<file path="src/rtl/scratchpad_dma_loader.sv">
// Streaming loader that turns a 32-bit valid/ready/last stream into single-word
// scratchpad backdoor writes, in word mode or INT8 little-endian byte-pack mode.
module scratchpad_dma_loader #(
    parameter int unsigned DATA_WIDTH = 32,
    parameter int unsigned ADDR_WIDTH = 10
) (
    input  logic                  clk,
    input  logic                  rst,
    input  logic                  cfg_start,
    input  logic [ADDR_WIDTH-1:0] cfg_base_addr,
    input  logic [ADDR_WIDTH:0]   cfg_len,
    input  logic                  cfg_byte_mode,
    input  logic [DATA_WIDTH-1:0] s_tdata,
    input  logic                  s_tvalid,
    output logic                  s_tready,
    input  logic                  s_tlast,
    output logic                  host_mem_we,
    output logic [ADDR_WIDTH-1:0] host_mem_addr,
    output logic [DATA_WIDTH-1:0] host_mem_wdata,
    output logic                  busy,
    output logic                  done,
    output logic                  err,
    output logic [ADDR_WIDTH:0]   words_written
);

    localparam int unsigned CNT_WIDTH = ADDR_WIDTH + 1;

    typedef enum logic [1:0] {
        IDLE  = 2'd0,
        LOAD  = 2'd1,
        DRAIN = 2'd2,
        DONE  = 2'd3
    } state_t;

    state_t                state;
    logic [ADDR_WIDTH-1:0] base;
    logic [CNT_WIDTH-1:0]  len;
    logic                  byte_mode;
    logic [1:0]            idx;
    logic [DATA_WIDTH-1:0] pack;

    logic                  beat;
    logic                  full_word;
    logic                  word_ready;
    logic                  len_hit;
    logic [CNT_WIDTH-1:0]  next_count;
    logic [DATA_WIDTH-1:0] packed_word;

    // Beat decode: merged byte word (unfilled upper lanes stay zero) and length check
    always_comb begin
        beat        = s_tvalid && s_tready;
        packed_word = pack;
        packed_word[{idx, 3'b000} +: 8] = s_tdata[7:0];
        full_word   = !byte_mode || (idx == 2'd3);
        word_ready  = beat && (full_word || s_tlast);
        next_count  = words_written + CNT_WIDTH'(1);
        len_hit     = (next_count == len) && full_word;
    end

    always_ff @(posedge clk) begin
        if (rst) begin
            state          <= IDLE;
            base           <= '0;
            len            <= '0;
            byte_mode      <= 1'b0;
            idx            <= 2'd0;
            pack           <= '0;
            s_tready       <= 1'b0;
            host_mem_we    <= 1'b0;
            host_mem_addr  <= '0;
            host_mem_wdata <= '0;
            busy           <= 1'b0;
            done           <= 1'b0;
            err            <= 1'b0;
            words_written  <= '0;
        end else begin
            host_mem_we <= 1'b0;
            done        <= 1'b0;
            case (state)
                IDLE: begin
                    if (cfg_start) begin
                        base          <= cfg_base_addr;
                        len           <= cfg_len;
                        byte_mode     <= cfg_byte_mode;
                        idx           <= 2'd0;
                        pack          <= '0;
                        err           <= 1'b0;
                        words_written <= '0;
                        busy          <= 1'b1;
                        if (cfg_len == '0) begin
                            state    <= DONE;
                            done     <= 1'b1;
                            s_tready <= 1'b0;
                        end else begin
                            state    <= LOAD;
                            s_tready <= 1'b1;
                        end
                    end
                end
                LOAD: begin
                    if (word_ready) begin
                        host_mem_we    <= 1'b1;
                        host_mem_addr  <= base + words_written[ADDR_WIDTH-1:0];
                        host_mem_wdata <= byte_mode ? packed_word : s_tdata;
                        words_written  <= next_count;
                        idx            <= 2'd0;
                        pack           <= '0;
                        // s_tready follows the next state so no beat is taken in the closing slot
                        if (s_tlast) begin
                            state    <= DONE;
                            s_tready <= 1'b0;
                            err      <= !len_hit;
                        end else if (len_hit) begin
                            state <= DRAIN;
                            err   <= 1'b1;
                        end
                    end else if (beat) begin
                        pack <= packed_word;
                        idx  <= idx + 2'd1;
                    end
                end
                DRAIN: begin
                    if (beat && s_tlast) begin
                        state    <= DONE;
                        s_tready <= 1'b0;
                    end
                end
                DONE: begin
                    // Hold DONE until the pulse has been shown, so it trails the last write
                    s_tready <= 1'b0;
                    if (done) begin
                        state <= IDLE;
                        busy  <= 1'b0;
                    end else begin
                        done <= 1'b1;
                    end
                end
                default: begin
                    state    <= IDLE;
                    s_tready <= 1'b0;
                    busy     <= 1'b0;
                end
            endcase
        end
    end

endmodule
</file>
<file path="config.mk">
export PLATFORM = asap7
export DESIGN_NAME = scratchpad_dma_loader
export DESIGN_NICKNAME = d
export VERILOG_FILES = /design/src/rtl/scratchpad_dma_loader.sv
export SDC_FILE = /design/constraint.sdc
export NUM_CORES = 1
export LEC_CHECK = 0
export ABC_AREA = 1
export BUFFER_PORTS_ARGS = -buffer_cell BUFx3_ASAP7_75t_R
export CAP_MARGIN = 0
export CORE_UTILIZATION = 45
export CORNER = WC
export CTS_CLUSTER_SIZE = 28
export DETAILED_ROUTE_END_ITERATION = 8
export GPL_ROUTABILITY_DRIVEN = 1
export PLACE_DENSITY = 0.76
export SLEW_MARGIN = 5
export SYNTH_ARGS = -nofsm -noshare
export SYNTH_HDL_FRONTEND = slang
export SYNTH_SLANG_ARGS = --single-unit
</file>
<file path="constraint.sdc">
# times in ps, capacitances in fF
create_clock -name clk -period 840 [get_ports clk]
set_clock_uncertainty 5 [all_clocks]
set_input_delay 126 -clock clk [delete_from_list [all_inputs] [get_ports clk]]
set_output_delay 126 -clock clk [all_outputs]
set_load 0.5 [all_outputs]
</file>
==> results.json, run 1 <==
{
  "status": "complete, no violations",
  "avgSynthCellArea_sq_um": 0.115,
  "cap_violations": 0,
  "yosysWarnings": 1,
  "h-tree-depth": 4,
  "reg2reg_depth": 11,
  "drtIter0Drc": 132,
  "start_kind": "flop",
  "syn_area_sq_um": 101,
  "seqPwrFrac_pct": 35.6,
  "antenna_cells": 0,
  "grt_start_max_net_pins": 71,
  "fin_crit_sh_pct": 72.3,
  "p_clk_share_pct": 27.4,
  "regArea_sq_um": 33.8,
  "r2r-end": "state[0]",
  "ff2ff_setup_slack_ps": 232,
  "first_pass_iters": 4,
  "die_w_microns": 16.9,
  "synth.distinct_cells": 32,
  "cp-end-kind": "flop",
  "critPathMostFrequentCell": "OAI21x1",
  "ios": 117,
  "row_count": 55,
  "multi_input_area_sq_um": 54.1,
  "p_per_area_nw_per_um2": 4610,
  "vias": 7268,
  "start_util_pct": 45.4,
  "die_height_microns": 16.9,
  "track_usage_pct": 8.87,
  "dp.cells": 1020,
  "worstPathMaxFanout": 10,
  "max_stage_delay_ps": 145,
  "fin_cells": 1049,
  "period_needed_ps": 608,
  "slowest_stage": "DFFHQNx1",
  "place_congestion": 0.555,
  "hold_path_class": "in2reg",
  "path_cells": "NOR2x2, NAND2x2, NOR2x2, XOR2x1, OAI21x1, NOR2x1, NAND3x1, OAI21x1, INVx2, OAI21x1, AOI21x1",
  "arrival_ps": 697,
  "grt_overflow_total": 0,
  "grt_setup_unrepaired": "false",
  "cts-hold-fix-buffers": 0,
  "slew_viol_final": 0,
  "port_buffers": 116,
  "cts_setup_buffers": 0,
  "worst_slew_pin_slew_ps": 241,
  "crit_end": "state[0]",
  "cts_tree": "built",
  "coreArea_sq_um": 221,
  "leakagePower_nw": 1570,
  "path_buf_inv": 1,
  "area.growth.synth_to_final_pct": 12.4,
  "drive_gt1_share_pct": 39.1,
  "routedWlPerCell_microns": 1.97,
  "ys_seq_area_share_pct": 33.7,
  "finalWirelength_mm": 2.06,
  "fin_area_sq_um": 113,
  "postSynthCellCount": 872,
  "num-fill-cells": 1149,
  "p_sw_share_pct": 32.5,
  "path_delay_family": "simple AND/OR/NAND/NOR gates",
  "final_nets": 990,
  "dpl_cell_area_sq_um": 108,
  "clk_pin_slew_ps": 21,
  "relSlewSlack_pct": 24.5,
  "grt_pass1_vias": 6697,
  "setup_tns_ps": 0,
  "clock_sinks": 116,
  "final_cell_mix": "134 x INVx1, 117 x BUFx3, 115 x DFFHQNx1",
  "clkLatencyLatePin_ps": 122,
  "ir_worst_vdd_mv": 1.40,
  "clock-root-buffer": "BUFx4",
  "rr_startpoint": "words_written[0]",
  "via_per_inst": 6.93,
  "clockBufferDepth": 2,
  "grt_pass1_wl_mm": 3.26,
  "fmax_ghz": 1.65,
  "cts_buffers": 17,
  "critPathKind": "reg2reg",
  "power.switching_mw": 0.169,
  "timing.hold.ws_ps": 33.3,
  "setup_viol": 0,
  "drt.antenna.violating_nets": 0,
  "dpl.hpwl_mm": 1.50,
  "ys_ff_latch": 116,
  "post_cts_resized": 0,
  "die_area_sq_um": 287,
  "synth_fp_nets": 933,
  "cp.depth": 11,
  "comb_power_share_pct": 36.9,
  "p_int_mw": 0.350,
  "cp_data_required_time_ps": 929,
  "final_common_cell": "INVx1",
  "drc": 0,
  "final_hold_viol_count": 0,
  "worstSetupStartpoint": "words_written[0]"
}
==> state kept, by name, indices dropped and copies added (netlist names) <==
signal	count
base	10
busy	1
byte_mode	1
done	1
err	1
host_mem_addr	10
host_mem_wdata	32
host_mem_we	1
idx	2
len	11
pack	32
s_tready	1
state	2
words_written	11
==> per-layer routing <==
layer	up-vias	wire length [microns]	track usage, %
M1	2921	-	-
M7	-	0	0
M3	439	947	16.8
M4	94	211	2.69
M5	0	93	3.13
M6	0	0	0
M2	3814	811	20.9
==> synthesized netlist by cell type (all sizes together) <==
cell type	n	area share [%]
INV	138	6.0
DFFHQN	116	34
OA21	91	9.2
AO21	87	7.6
BUF	85	6.5
NOR2	60	5.5
AND2	56	4.9
NAND2	46	4.2
AOI21	32	3.7
AND3	27	2.4
OA211	25	2.9
AO32	22	2.6
OAI21	17	2.0
OR3	16	1.4
OR2	15	1.3
NAND3	13	2.1
XOR2	12	1.9
XNOR2	4	0.64
NOR3	3	0.48
FA	2	0.41
OAI22	2	0.29
OR4	2	0.20
AOI22	1	0.15
==> worst min path at each step <==
| stage | start | end | slack (ps) | cells after the start |
|---|---|---|---|---|
| floorplan | host_mem_addr[3] | host_mem_addr[3] | 71 | 1 |
| global placement | host_mem_addr[3] | host_mem_addr[3] | 73 | 1 |
| detailed placement | host_mem_addr[3] | host_mem_addr[3] | 74 | 1 |
| finish | cfg_base_addr[8] | base[8] | 33 | 2 |
| global route | cfg_base_addr[8] | base[8] | 25 | 2 |
| CTS | cfg_base_addr[8] | base[8] | 31 | 2 |
==> power by group through the flow <==
stage	Clock (mW)	Sequential, mW	Combinational [mW]
6_report	0.143	0.186	0.192
5_1_grt	0.149	0.187	0.202
2_1_floorplan	0	0.179	0.181
3_5_place_dp	0	0.190	0.192
4_1_cts	0.144	0.186	0.192
3_3_place_gp	0	0.189	0.191
==> through the flow <==
stage	power, mW	utilization, %	setup WS, ps
after floorplan	0.360	-	336
after global placement	0.380	48.8	251
after detailed placement	0.381	48.8	239
after CTS	0.522	51.0	237
after global routing	0.538	51.0	208
final	0.521	51.0	232
==> area by class of cell <==
class / count / share of cell area [%]
repair buffers: 123 / 9.49
well taps: 110 / 2.84
flip-flops and latches: 116 / 30.0
clock buffers: 28 / 4.39
multi-input cells: 533 / 47.9
inverters: 138 / 5.42
clock inverters: 1 / 0.0645
==> worst register-to-register path: cells and delay by family (launching register included) <==
family,cells,stage delay (ps)
simple gates,5,244
flops,1,145
buf+inv,1,31
xor+xnor,1,47
compound gates,4,109
==> logic make-up (layout without fill, tap and decap cells) <==
group,count (synthesis),after routing,share of synthesized area [%]
compound gates,277,277,28.4
simple gates,238,238,22.4
xor+xnor,16,16,2.57
buf+inv,223,290,12.5
flops,116,116,33.7
fa+ha+maj,2,2,0.406
No activity file was read; power rests on OpenSTA's default activity.
==> inputs of run 2 (changes only) <==
Settings changed: PLACE_DENSITY 0.76 to 0.78.
Clock period 840 ps to 535 ps, I/O delays scaled along.
==> run 2 against run 1 <==
Via count up 2.9%. Final cell count up 4.9%. Global-route usage is 0.083 points lower. Highest routed layer unchanged. Largest power group unchanged. Count of clock-buffer cells in the layout is 1 higher. First-iteration DRC count is 11% higher. Critical path depth up 1.
==> results.json, run 2 (synthesis gave the netlist of run 1 again) <==
{
  "status": "complete, no violations",
  "fin_util_pct": 52.7,
  "coreArea_sq_um": 221,
  "cap_violations": 0,
  "track_usage_pct": 8.78,
  "setup_viol": 0,
  "worstPathMaxFanout": 5,
  "final_nets": 1039,
  "setup_tns_ps": 0,
  "grt_start_max_net_pins": 55,
  "vias": 7482,
  "clock_sinks": 116,
  "grt_pass1_wl_mm": 3.26,
  "worst_slew_pin_slew_ps": 213,
  "ios": 117,
  "drc": 0,
  "start_util_pct": 45.4,
  "power_mw": 0.818,
  "ir_worst_vdd_mv": 2.57,
  "fin_crit_sh_pct": 96.7,
  "dpl.hpwl_mm": 1.53,
  "relSlewSlack_pct": 33.6,
  "p_per_area_nw_per_um2": 7020,
  "final_hold_viol_count": 0,
  "drive_gt1_share_pct": 42.2,
  "finalWirelength_mm": 2.07,
  "clockBufferDepth": 2,
  "dpl_cell_area_sq_um": 110,
  "hold_path_class": "in2reg",
  "cp_data_required_time_ps": 622,
  "fin_area_sq_um": 117,
  "place_congestion": 0.562,
  "final_cell_mix": "134 x INVx1, 121 x BUFx3, 115 x DFFHQNx1",
  "h-tree-depth": 4,
  "critPathKind": "reg2reg",
  "grt_overflow_total": 0,
  "via_per_inst": 6.80,
  "cts_tree": "built",
  "cp-end-kind": "flop",
  "clk_pin_slew_ps": 20,
  "arrival_ps": 604,
  "die_w_microns": 16.9,
  "dp.cells": 1043,
  "row_count": 55,
  "routedWlPerCell_microns": 1.88,
  "fmax_ghz": 1.93,
  "port_buffers": 116,
  "antenna_cells": 0,
  "die_area_sq_um": 287,
  "start_kind": "flop",
  "clkLatencyLatePin_ps": 122,
  "num-fill-cells": 1136,
  "slew_viol_final": 0,
  "grt_pass1_vias": 6834,
  "drt.antenna.violating_nets": 0,
  "first_pass_iters": 4,
  "drtIter0Drc": 146,
  "leakagePower_nw": 1630,
  "die_height_microns": 16.9,
  "area.growth.synth_to_final_pct": 16.0,
  "fin_cells": 1100,
  "top_regs": "host_mem_wdata (32), pack (32)",
  "clock-root-buffer": "BUFx4",
  "cts_buffers": 17,
  "final_common_cell": "INVx1",
  "period_needed_ps": 518
}
[run 2: changes by cell type in the layout (fill, tap and decap cells not counted), sizes merged]
cell  delta
BUF     +50
INV      +1
[run 2: worst paths after layout]
| check | start | cells after the start | slack (ps) | endpoint |
|---|---|---|---|---|
| min reg2reg | host_mem_addr[3] | 1 | 78 | host_mem_addr[3] |
| min | cfg_len[0] | 2 | 6 | len[0] |
| max | words_written[3] | 12 | 17 | err |
| max reg2reg | words_written[3] | 12 | 17 | err |
[run 2: metrics by stage]
stage | worst slack [ps] | hold slack [ps]
after floorplan | 30.9 | 70.6
after global placement | 29.9 | 73.7
after detailed placement | 16.5 | 77.8
after CTS | 10.2 | 0.189
after global routing | -1.04 | 0.556
final | 17.4 | 6.09
[run 2: final cells by class]
| class | count | area, sq um | share of cell area, % |
|---|---|---|---|
| inverter | 138 | 6.12 | 5.25 |
| tap | 110 | 3.21 | 2.75 |
| clock buffer | 29 | 4.64 | 3.98 |
| sequential | 116 | 33.8 | 29.0 |
| timing repair buffer | 172 | 14.5 | 12.5 |
| clock inverter | 2 | 0.146 | 0.125 |
| multi-input combinational | 533 | 54.1 | 46.4 |
[run 2: repair_timing]
| action | 4_1_cts | 5_1_grt |
|---|---|---|
| endpoints found under the hold margin | 16 | 5 |
| hold buffers | 16 | 5 |
| setup buffers | 0 | 5 |
| gates resized for setup | 0 | 0 |
| endpoints found under the setup margin | 0 | 3 |
[run 2: routing by layer]
| metal | GRT usage [%] | vias to the layer above | wire (microns) |
|---|---|---|---|
| M7 | 0 | - | 0 |
| M3 | 15.9 | 396 | 947 |
| M1 | - | 3021 | - |
| M2 | 21.6 | 3975 | 836 |
| M6 | 0 | 0 | 0 |
| M5 | 3.25 | 0 | 99 |
| M4 | 2.47 | 90 | 188 |
[run 2: where the power goes]
part           internal, mW  switching, mW  total, mW
combinational         0.157          0.170      0.328
sequential            0.257         0.0210      0.278
clock                 0.133         0.0781      0.211
[run 2: worst max-delay path, stage by stage, from the launching register on]
cell and delay [ps]:
DFFHQNx1 103, NOR2x2 49, NAND2x2 36, NOR2x2 30, NAND2x1 47, NAND2x1 29, AOI21x1 25, AOI21x1 20
NAND2x1 30, OAI21x1 40, INVx2 31, OAI21x1 20, AOI21x1 20
==> inputs of run 3 (changes only) <==
Settings changed: ABC_AREA 1 to default, ABC_CLOCK_PERIOD_IN_PS from default to 535, PLACE_DENSITY 0.78 to 0.77.
==> run 3 against run 2 <==
The flow now finishes with violations (negative setup slack). Final area is essentially flat. Maximum frequency shrank 8.8%. Via count decreased by 4.1%. Setup slack worse by 50 ps. Clock power increased by 22%. Critical endpoint is now host_mem_addr[8]. Largest cell class unchanged. Largest power group is now clock.
==> results.json, run 3 <==
{
  "timing.hold.ws_ps": 7.88,
  "drc": 0,
  "fin_crit_sh_pct": 106,
  "p_clk_share_pct": 45.1,
  "place_congestion": 0.538,
  "yosysWarnings": 1,
  "synthArstFlopShare_pct": 0,
  "setup_tns_ps": -114,
  "synth_compound_area_share_pct": 26.4,
  "die_area_sq_um": 282,
  "arrival_ps": 661,
  "coreArea_sq_um": 215,
  "synth_fp_nets": 849,
  "max_stage_delay_ps": 98,
  "leakagePower_nw": 1650,
  "slowest_stage": "DFFHQNx1",
  "synthDominantCellAreaShare_pct": 34.3,
  "avgSynthCellArea_sq_um": 0.125,
  "ir_worst_vdd_mv": 2.00,
  "postSynthCellCount": 788,
  "power_mw": 0.570,
  "grt_start_max_net_pins": 66,
  "cap_violations": 0,
  "power.switching_mw": 0.153,
  "die_w_microns": 16.8,
  "dpl_cell_area_sq_um": 108,
  "finalWirelength_mm": 1.98,
  "drive_gt1_share_pct": 45.3,
  "ios": 117,
  "clkLatencyLatePin_ps": 126,
  "worst_slew_pin_slew_ps": 238,
  "drt.antenna.violating_nets": 0,
  "cp_data_required_time_ps": 629,
  "dp.cells": 953,
  "p_int_mw": 0.416,
  "path_cells": "OA31x2, OR2x2, MAJx2, INVx2, FAx1, MAJx2, MAJx2, MAJx2, MAJx2, XNOR2x2, OA211x2",
  "worst_slack_ps": -32.3,
  "ys_dominant_reg_cell": "DFFHQNx1",
  "yosys.area.top_type": "DFFHQNx1",
  "comb_power_share_pct": 15.8,
  "track_usage_pct": 8.61,
  "area.growth.synth_to_final_pct": 18.3,
  "final_nets": 950,
  "syn_area_sq_um": 98.5,
  "via_per_inst": 7.11,
  "fmax_ghz": 1.76,
  "p_sw_share_pct": 26.8,
  "synth_simple_gate_area_share_pct": 21.6,
  "grt_overflow_total": 0,
  "cp-end-kind": "flop",
  "clock_sinks": 116,
  "hold_path_class": "in2reg",
  "ys_ff_latch": 116,
  "antenna_cells": 0,
  "drtIter0Drc": 235,
  "cts_tree": "built",
  "violations": "negative setup slack",
  "ys_top_cells_by_area": "DFFHQNx1 34%, OA211x2 7.9%, NAND2x1 7.3%, BUFx2 7.2%, AOI211x1 6.0%",
  "worstPathMaxFanout": 4,
  "first_pass_iters": 4,
  "port_buffers": 116,
  "fin_cells": 1010,
  "pre_cts_slack_ps": -32.3,
  "dpl.hpwl_mm": 1.39,
  "period_needed_ps": 567,
  "vias": 7177,
  "final_common_cell": "BUFx3",
  "synth_most_common_cell": "DFFHQNx1",
  "synth_fa_ha_area_share_pct": 1.21,
  "top_regs": "host_mem_wdata (32), pack (32)",
  "row_count": 54,
  "seqPwrFrac_pct": 39.1,
  "final_hold_viol_count": 0,
  "fin_area_sq_um": 117,
  "synth.distinct_cells": 35,
  "routedWlPerCell_microns": 1.96,
  "slew_viol_final": 0,
  "start_util_pct": 45.8,
  "h-tree-depth": 4,
  "final_cell_mix": "124 x BUFx3, 115 x DFFHQNx1, 82 x NAND2x1",
  "cts_buffers": 17,
  "grt_pass1_wl_mm": 3.15,
  "relSlewSlack_pct": 25.6,
  "synth_comb_area_leader": "compound AO/OA/AOI/OAI gates",
  "fin_util_pct": 54.2,
  "status": "finished with violations",
  "setup_viol": 5,
  "critPathMostFrequentCell": "MAJx2",
  "grt_setup_unrepaired": "true",
  "start_kind": "flop",
  "grt_pass1_vias": 6569,
  "die_height_microns": 16.8,
  "synthTopCellsByCount": "116 x DFFHQNx1, 97 x BUFx2, 82 x NAND2x1",
  "clock-root-buffer": "BUFx4",
  "p_per_area_nw_per_um2": 4890,
  "clk_pin_slew_ps": 24,
  "clockBufferDepth": 2,
  "ys_seq_area_share_pct": 34.3,
  "synth-xor-area-share_pct": 5.21,
  "critPathKind": "reg2reg"
}
run 3: changes by cell type after synthesis, moves of 21 or more:
| cell | change |
|---|---|
| AND2x2 | -40 |
| OA21x2 | -43 |
| OA211x2 | +42 |
| AOI211x1 | +34 |
| INVx1 | -65 |
| AO21x1 | -43 |
| NAND2x1 | +39 |
| AOI21x1 | -21 |
| XNOR2x2 | +23 |
| OR3x1 | +27 |
run 3: cell type report:
cell class                      count  area (sq um)
Multi-Input combinational cell    496          53.6
Clock inverter                     11          2.23
Inverter                           72          3.18
Clock buffer                       21          4.65
Fill cell                        1064          98.4
Timing Repair Buffer              186          15.8
Tap cell                          108          3.15
Sequential cell                   116          33.8
run 3: critical path, delay by kind of cell, from the launching register on:
kind,cells,cell delay [ps]
adders and majority gates,6,257
AOI/OAI and AO/OA,2,84
and+or+nand+nor,1,37
buffers and inverters,1,14
xor gates and xnor gates,1,44
DFF,1,98
run 3: worst paths after layout:
kind,startpoint,endpoint,slack (ps),cells past startpoint
max,words_written[1],host_mem_addr[8],-32,11
min,s_tdata[14],host_mem_wdata[14],8,4
max reg2reg,words_written[1],host_mem_addr[8],-32,11
min reg2reg,host_mem_wdata[31],host_mem_wdata[31],80,1
run 3: power by group through the flow:
stage | combinational, mW | sequential (mW) | clock, mW
2_1_floorplan | 0.0736 | 0.228 | 0
3_3_place_gp | 0.0868 | 0.230 | 0
3_5_place_dp | 0.0871 | 0.230 | 0
4_1_cts | 0.0898 | 0.223 | 0.259
5_1_grt | 0.0941 | 0.223 | 0.267
6_report | 0.0899 | 0.223 | 0.257
run 3: cell families (layout without fill, tap and decap cells):
group                      after synthesis  after routing
DFF                                    116            116
xor gates and xnor gates                32             32
buffers and inverters                  176            290
AOI/OAI and AO/OA                      217            217
and+or+nand+nor                        239            239
adders and majority gates                8              8
run 3: routing by layer:
layer / vias up / wire [microns] / track usage, %
M7: - / 0 / 0
M6: 0 / 0 / 0
M5: 0 / 84 / 3.13
M4: 92 / 160 / 2.75
M3: 392 / 933 / 16.4
M2: 3872 / 804 / 19.9
M1: 2821 / - / -
run 3: repair_timing:
action,in CTS,in global routing
gates resized for setup,1,2
pin swaps,10,6
hold buffers,22,0
setup buffers,2,1
endpoints found under the setup margin,4,6
endpoints found under the hold margin,29,0
